## config.mk

```make
export PLATFORM = asap7
export DESIGN_NAME = counter_updown_param
export DESIGN_NICKNAME = d
export VERILOG_FILES = /design/src/rtl/counter_pkg.sv /design/src/rtl/counter_prescaler.sv /design/src/rtl/counter_updown_param.sv
export SDC_FILE = /design/constraint.sdc
export NUM_CORES = 1
export LEC_CHECK = 0
export BUFFER_PORTS_ARGS = -buffer_cell BUFx2_ASAP7_75t_R
export CAP_MARGIN = 10
export CORE_MARGIN = 0.5
export CORE_UTILIZATION = 30
export CORNER = BC
export DETAILED_ROUTE_END_ITERATION = 10
export PLACE_DENSITY = 0.48
export SETUP_SLACK_MARGIN = 20.0
export SYNTH_ARGS = -nofsm -noshare
export SYNTH_HDL_FRONTEND = slang
export SYNTH_SLANG_ARGS = --single-unit
```

## constraint.sdc

```tcl
# times in ps, capacitances in fF
create_clock -name clk -period 380 [get_ports clk]
set_input_delay 57 -clock clk [delete_from_list [all_inputs] [get_ports clk]]
set_output_delay 57 -clock clk [all_outputs]
set_load 2 [all_outputs]
```

## src/rtl/counter_pkg.sv

```systemverilog
// ---------------------------------------------------------------------------
// counter_pkg
//   Shared constants and types for the up/down counter slice.
//   - DIR_UP / DIR_DOWN   : values of the up_down input.
//   - MODE_WRAP / MODE_SAT: values of the SATURATE parameter.
//   - step_e              : classification of what a count step does to Q.
// ---------------------------------------------------------------------------
package counter_pkg;

  localparam logic DIR_UP   = 1'b1;
  localparam logic DIR_DOWN = 1'b0;

  localparam int unsigned MODE_WRAP = 0;
  localparam int unsigned MODE_SAT  = 1;

  // What the counting datapath does on a qualifying edge when neither clear
  // nor load is active.
  typedef enum logic [2:0] {
    STEP_NONE      = 3'd0,  // no step this cycle
    STEP_INC       = 3'd1,  // Q + 1
    STEP_DEC       = 3'd2,  // Q - 1
    STEP_WRAP_UP   = 3'd3,  // MAX_COUNT -> 0, pulse wrap
    STEP_WRAP_DOWN = 3'd4,  // 0 -> MAX_COUNT, pulse wrap
    STEP_HOLD      = 3'd5   // saturated at a limit, Q unchanged
  } step_e;

endpackage : counter_pkg

```

## src/rtl/counter_prescaler.sv

```systemverilog
// ---------------------------------------------------------------------------
// counter_prescaler
//   Divides enabled cycles by PRESCALE. tick is high while the internal
//   count equals PRESCALE-1; on the next enabled edge the count returns to 0.
//   With PRESCALE=1 the count never leaves 0, so tick is constantly 1.
//
// Ports
//   clk     in  : rising-edge clock
//   n_reset in  : asynchronous active-low reset, zeroes the count
//   clr     in  : synchronous zero of the count (has priority over enable)
//   enable  in  : advance the count on this edge
//   tick    out : combinational, count == PRESCALE-1
// ---------------------------------------------------------------------------
module counter_prescaler #(
  parameter int unsigned PRESCALE = 1
) (
  input  logic clk,
  input  logic n_reset,
  input  logic clr,
  input  logic enable,
  output logic tick
);

  // A one-bit register is kept even for PRESCALE=1; it simply stays at 0.
  localparam int unsigned CNT_W = (PRESCALE > 1) ? $clog2(PRESCALE) : 1;
  localparam logic [CNT_W-1:0] LAST = CNT_W'(PRESCALE - 1);

  logic [CNT_W-1:0] cnt_q;
  logic [CNT_W-1:0] cnt_d;

  assign tick = (cnt_q == LAST);

  always_comb begin
    cnt_d = cnt_q;
    if (clr) begin
      cnt_d = '0;
    end else if (enable) begin
      cnt_d = tick ? '0 : (cnt_q + CNT_W'(1));
    end
  end

  always_ff @(posedge clk or negedge n_reset) begin
    if (!n_reset) begin
      cnt_q <= '0;
    end else begin
      cnt_q <= cnt_d;
    end
  end

endmodule : counter_prescaler

```

## src/rtl/counter_updown_param.sv

```systemverilog
// ---------------------------------------------------------------------------
// counter_updown_param
//   Parameterised up/down counter with terminal value MAX_COUNT, optional
//   saturation, enable prescaler and carry output for cascading.
//   Priority on each edge: clear > load > count step.
//
// Parameters
//   WIDTH     : count width (2..64)
//   MAX_COUNT : terminal value (1..2**WIDTH-1)
//   SATURATE  : MODE_WRAP (0) wraps at the limits, MODE_SAT (1) holds
//   PRESCALE  : enabled cycles per count step (1..65535)
//
// Ports
//   clk        in  : rising-edge clock
//   n_reset    in  : asynchronous active-low reset
//   clear      in  : synchronous clear of Q (and prescaler) to 0
//   load       in  : synchronous load of min(load_value, MAX_COUNT)
//   load_value in  : value to load
//   enable     in  : count enable
//   up_down    in  : direction, DIR_UP (1) or DIR_DOWN (0)
//   Q          out : registered count
//   at_limit   out : Q sits at the limit for the current direction
//   carry_out  out : enable & step_tick & at_limit, feeds the next stage
//   wrap       out : registered pulse, high the cycle after a wrap step
// ---------------------------------------------------------------------------
module counter_updown_param
  import counter_pkg::*;
#(
  parameter int unsigned       WIDTH     = 32,
  parameter logic [WIDTH-1:0]  MAX_COUNT = {WIDTH{1'b1}},
  parameter int unsigned       SATURATE  = MODE_WRAP,
  parameter int unsigned       PRESCALE  = 1
) (
  input  logic             clk,
  input  logic             n_reset,
  input  logic             clear,
  input  logic             load,
  input  logic [WIDTH-1:0] load_value,
  input  logic             enable,
  input  logic             up_down,
  output logic [WIDTH-1:0] Q,
  output logic             at_limit,
  output logic             carry_out,
  output logic             wrap
);

  localparam bit SAT_MODE = (SATURATE == MODE_SAT);

  logic [WIDTH-1:0] q_q;
  logic [WIDTH-1:0] q_d;
  logic             wrap_q;
  logic             wrap_d;

  logic             step_tick;
  logic             pre_clr;
  logic             pre_en;
  logic             count_step;
  logic [WIDTH:0]   inc_ext;
  logic [WIDTH:0]   dec_ext;
  logic [WIDTH:0]   max_ext;
  logic             up_over;
  logic             down_under;
  logic [WIDTH-1:0] load_clamped;
  step_e            step_kind;

  // Clear and load both restart the prescale period; the prescaler only
  // advances on cycles where a count step could actually happen.
  assign pre_clr = clear | load;
  assign pre_en  = enable & ~pre_clr;

  counter_prescaler #(
    .PRESCALE (PRESCALE)
  ) u_prescaler (
    .clk     (clk),
    .n_reset (n_reset),
    .clr     (pre_clr),
    .enable  (pre_en),
    .tick    (step_tick)
  );

  assign count_step = pre_en & step_tick;

  // One extra bit keeps the limit tests exact when MAX_COUNT = 2**WIDTH-1:
  // the increment lands in bit WIDTH instead of silently wrapping, and the
  // decrement of 0 shows up as a borrow in bit WIDTH.
  assign inc_ext    = {1'b0, q_q} + {{WIDTH{1'b0}}, 1'b1};
  assign dec_ext    = {1'b0, q_q} - {{WIDTH{1'b0}}, 1'b1};
  assign max_ext    = {1'b0, MAX_COUNT};
  assign up_over    = (inc_ext > max_ext);
  assign down_under = dec_ext[WIDTH];

  assign load_clamped = (load_value > MAX_COUNT) ? MAX_COUNT : load_value;

  // Classify the step; direction is taken from this cycle's up_down.
  always_comb begin
    step_kind = STEP_NONE;
    if (count_step) begin
      if (up_down == DIR_UP) begin
        if (!up_over) begin
          step_kind = STEP_INC;
        end else if (SAT_MODE) begin
          step_kind = STEP_HOLD;
        end else begin
          step_kind = STEP_WRAP_UP;
        end
      end else begin
        if (!down_under) begin
          step_kind = STEP_DEC;
        end else if (SAT_MODE) begin
          step_kind = STEP_HOLD;
        end else begin
          step_kind = STEP_WRAP_DOWN;
        end
      end
    end
  end

  // Next-state for Q and wrap. wrap_d defaults low so the pulse lasts
  // exactly one cycle and never follows a clear, load or hold.
  always_comb begin
    q_d    = q_q;
    wrap_d = 1'b0;
    if (clear) begin
      q_d = '0;
    end else if (load) begin
      q_d = load_clamped;
    end else begin
      case (step_kind)
        STEP_INC:       q_d = inc_ext[WIDTH-1:0];
        STEP_DEC:       q_d = dec_ext[WIDTH-1:0];
        STEP_WRAP_UP: begin
          q_d    = '0;
          wrap_d = 1'b1;
        end
        STEP_WRAP_DOWN: begin
          q_d    = MAX_COUNT;
          wrap_d = 1'b1;
        end
        default:        q_d = q_q;
      endcase
    end
  end

  always_ff @(posedge clk or negedge n_reset) begin
    if (!n_reset) begin
      q_q    <= '0;
      wrap_q <= 1'b0;
    end else begin
      q_q    <= q_d;
      wrap_q <= wrap_d;
    end
  end

  assign Q    = q_q;
  assign wrap = wrap_q;

  assign at_limit  = (up_down == DIR_UP) ? (q_q == MAX_COUNT) : (q_q == '0);
  assign carry_out = enable & step_tick & at_limit;

endmodule : counter_updown_param

```

==> key figures <==
Layout
  – Final core occ: 35.0%
  – Area delta synth->final: 14.6%
  – Cell area after layout: 59.1 um^2
  – Number of nets in the finished design: around 540
  – Antenna cell count: 0
  – Share of layout cells above drive strength 1: between 30% and 40%

Placement
  – Minimum setup slack after placement: around 46 ps
  – Routability Congestion: slightly below 0.6
  – Cell area after placement: about 58 um^2
  – PortBufs: a little over 70
  – Post-DP HPWL: slightly above 1000 um

Route
  – Final ANT Viol Nets: 0
  – Initial drt markers: roughly 140
  – Detailed-route vias per instance: 7.60
  – Average routed wire per standard cell: about 2.4 um
  – Vias: ~4600
  – Detailed Routing Iterations Pass 1: 4
  – Post-detailed-routing wire length: roughly 1500 um
  – DRC errors left: 0

Clocking
  – Root Buffer: BUFx4_ASAP7_75t_R
  – CTS max path bufs: 2
  – Post-CTS clock slew at the launch and capture registers of the worst setup and hold paths: ~17 ps
  – # H-tree levels: 2
  – TritonCTS clock tree: built
  – Clock network latency to the later pin of the worst-skew pair: around 43 ps
  – Clock sink total: 33
  – Count of hold-fix buffers inserted at cts: 0
  – CTS Buf Count: 5

Timing
  – Fin crit period: 350 ps
  – Actual slew at the worst max-slew pin: between 100 and 150 ps
  – Max-slew headroom at the worst pin: between 50 and 60%
  – Slew Viols, Final: 0
  – Unrepaired setup endpoints after global routing: false
  – Final period utilization: around 92%
  – Fin. Hold Viols: 0
  – Total of endpoints with negative setup slack in the final report: 0
  – Maximum achievable frequency: between 2000 and 3000 MHz
  – Setup WS post-layout: 30.2 ps
  – Clock tree skew after final layout: between 2 and 2.5 ps
  – Total Neg Setup Slack: 0 ps

Global route
  – Gr ovfl total: 0
  – Via count of the first global-routing pass: just over 4000
  – Maximum number of pins on one net before global-route repair: 34
  – First-pass GRT wire length: between 2000 and 2500 um
  – Total global-route track usage: 9.10%

Critical path
  – Arrival time of the worst setup path: approximately 290 ps
  – Critical Path Source Type: flop
  – Type of the setup path with the least slack: reg -> out
  – Worst endpoint required time: roughly 320 ps
  – Worst-path fanout max: 7
  – Critical Path End Type: output pin

Power and ir drop
  – Static Leakage: between 30 and 40 nW
  – Power per Cell Area: ~6500 nW/um^2
  – Net switching power of the design: 0.000157 W
  – Reg power frac: 30.4%
  – Internal power contribution: 0.000228 W
  – Switching fraction of total power: a little over 40%
  – Maximum resistive drop on vdd: 1.56 mV
  – Part of the power in the clock network: roughly a quarter
  – Total power draw: ~0.00038 W
  – Combinational cell fraction of total power: between 40 and 50%

Floorplanning
  – Number of core rows: 48
  – Overall die width: approximately 14 um
  – Core area: 169 um^2
  – Initial core utilization: between 30% and 40%
  – Die span in y: about 14 um
  – IO Count: 73
  – Die area: 199 um^2

Synth
  – Xor and xnor area share after synthesis: 8.71%
  – Synthesized-area fraction occupied by ao, oa, aoi and oai cells: 32.0%
  – Part of the Yosys area used for sequential elements: between 20% and 30%
  – Post-synthesis average cell area: 0.120 um^2
  – Flops & latches, synth: 33
  – Synthesized instance count: roughly 430
  – Largest family of logic cells by synthesized area: compound AO/OA/AOI/OAI gates
  – Count of cell types in the netlist: 32
  – Synth warn: 1
  – Ys async rst share: 100%
  – Most common flop cell mapped by yosys: DFFASRHQNx1_ASAP7_75t_R
  – Fraction of the mapped netlist area in adder cells: 0%
  – Synthesized area: ~52 um^2
  – Area share of and/or/nand/nor cells after synthesis: roughly a quarter

Job
  – Maxcap violations: 0

Min path
  – Class of the tightest hold or removal check: in -> reg

Status
  – Run status: completed
[cells in the final DEF, fill, tap and decap left out]
master and instances:
NOR2x1_ASAP7_75t_R 5, AO21x1_ASAP7_75t_R 59, AOI221x1_ASAP7_75t_R 1, AND3x1_ASAP7_75t_R 24
BUFx2_ASAP7_75t_R 75, TIEHIx1_ASAP7_75t_R 33, OAI22x1_ASAP7_75t_R 3, AND2x2_ASAP7_75t_R 20
AO31x2_ASAP7_75t_R 2, NAND3x1_ASAP7_75t_R 3, OA211x2_ASAP7_75t_R 4, OAI21x1_ASAP7_75t_R 16
AND4x1_ASAP7_75t_R 17, NAND2x1_ASAP7_75t_R 12, DFFASRHQNx1_ASAP7_75t_R 33, OA31x2_ASAP7_75t_R 2
AO22x1_ASAP7_75t_R 2, INVx1_ASAP7_75t_R 42, OR5x2_ASAP7_75t_R 1, XNOR2x2_ASAP7_75t_R 28
AOI21x1_ASAP7_75t_R 11, AO32x1_ASAP7_75t_R 17, BUFx3_ASAP7_75t_R 14, BUFx4_ASAP7_75t_R 5
AND5x1_ASAP7_75t_R 5, AO221x1_ASAP7_75t_R 20, OA21x2_ASAP7_75t_R 10, NOR3x1_ASAP7_75t_R 1
OR5x1_ASAP7_75t_R 4, OR3x1_ASAP7_75t_R 24, OR2x2_ASAP7_75t_R 3, OR4x1_ASAP7_75t_R 10
[cells by family (layout without fill, tap and decap cells)]
group / Yosys count / count (layout)
AOI/OAI and AO/OA: 147 / 147
and+or+nand+nor: 129 / 129
buffers and inverters: 90 / 136
DFF: 33 / 33
xor gates and xnor gates: 28 / 28
other: 1 / 33
[layout make-up]
cell class	instances	area [um^2]
inverter	42	1.84
fill	891	110
tie	33	1.44
clock buffer	8	0.729
sequential	33	12.5
multi-input combinational	304	33.3
timing repair buffer	86	6.47
tap	96	2.80
[critical path: stages, from the launching register on]
cell and delay (ps):
DFFASRHQNx1_ASAP7_75t_R 53, OR5x2_ASAP7_75t_R 51, OR4x1_ASAP7_75t_R 34, OR3x1_ASAP7_75t_R 27
OR4x1_ASAP7_75t_R 27, INVx1_ASAP7_75t_R 7, AO21x1_ASAP7_75t_R 17, AND2x2_ASAP7_75t_R 16
BUFx2_ASAP7_75t_R 14
[cells in the mapped netlist (all sizes together), types with 11 or more instances]
| cell | n | area, um^2 |
|---|---|---|
| AO21 | 59 | 5.16 |
| BUF | 48 | 3.89 |
| INV | 42 | 1.84 |
| DFFASRHQN | 33 | 12.5 |
| XNOR2 | 28 | 4.49 |
| AND3 | 24 | 2.10 |
| OR3 | 24 | 2.10 |
| AND2 | 20 | 1.75 |
| AO221 | 20 | 2.92 |
| AND4 | 17 | 1.74 |
| AO32 | 17 | 1.98 |
| OAI21 | 16 | 1.87 |
| NAND2 | 12 | 1.05 |
| AOI21 | 11 | 1.28 |
[path summary, 6_finish.rpt]
check | startpoint | end | slack (ps) | cells after the start
max in group asynchronous | n_reset | Q[10] | 321 | 1
min in group asynchronous | n_reset | Q[19] | 34 | 1
min | load_value[13] | Q[13] | 27 | 3
max | Q[1] | carry_out | 30 | 8
min reg2reg | Q[28] | Q[28] | 50 | 1
max reg2reg | Q[1] | Q[6] | 39 | 8
[routing by layer]
metal / vias to the layer above / track usage [%] / wire (um)
M4: 46 / 1.94 / 94
M1: 1685 / - / -
M7: - / 0 / 0
M3: 258 / 17.7 / 692
M2: 2584 / 22.6 / 635
M6: 0 / 0 / 0
M5: 0 / 2.02 / 37
[flip-flops by register name, summed over array words and instances, names as in the netlist]
signal,count
wrap,1
Q,32
[stage by stage]
stage / hold WS [ps] / std cells
after floorplan: 40.1 / 460
after global placement: 49.9 / 588
after detailed placement: 49.8 / 588
after CTS: 27.3 / 598
after global routing: 27.2 / 602
final: 27.4 / 602
[power groups by stage]
stage                     Combinational (W)  Sequential (W)  Clock (W)
final                              0.000177        0.000117  0.0000908
after floorplan                    0.000156        0.000105          0
after global routing               0.000185        0.000118  0.0000965
after global placement             0.000171        0.000121          0
after CTS                          0.000173        0.000118  0.0000920
after detailed placement           0.000171        0.000121          0
[timing repair]
| action | CTS | global route |
|---|---|---|
| pin swaps | 0 | 0 |
| endpoints found under the setup margin | 1 | 1 |
| endpoints found under the hold margin | 0 | 0 |
| resized for setup | 1 | 0 |
| setup buffers | 2 | 4 |
(Power assumes the default switching activity.)
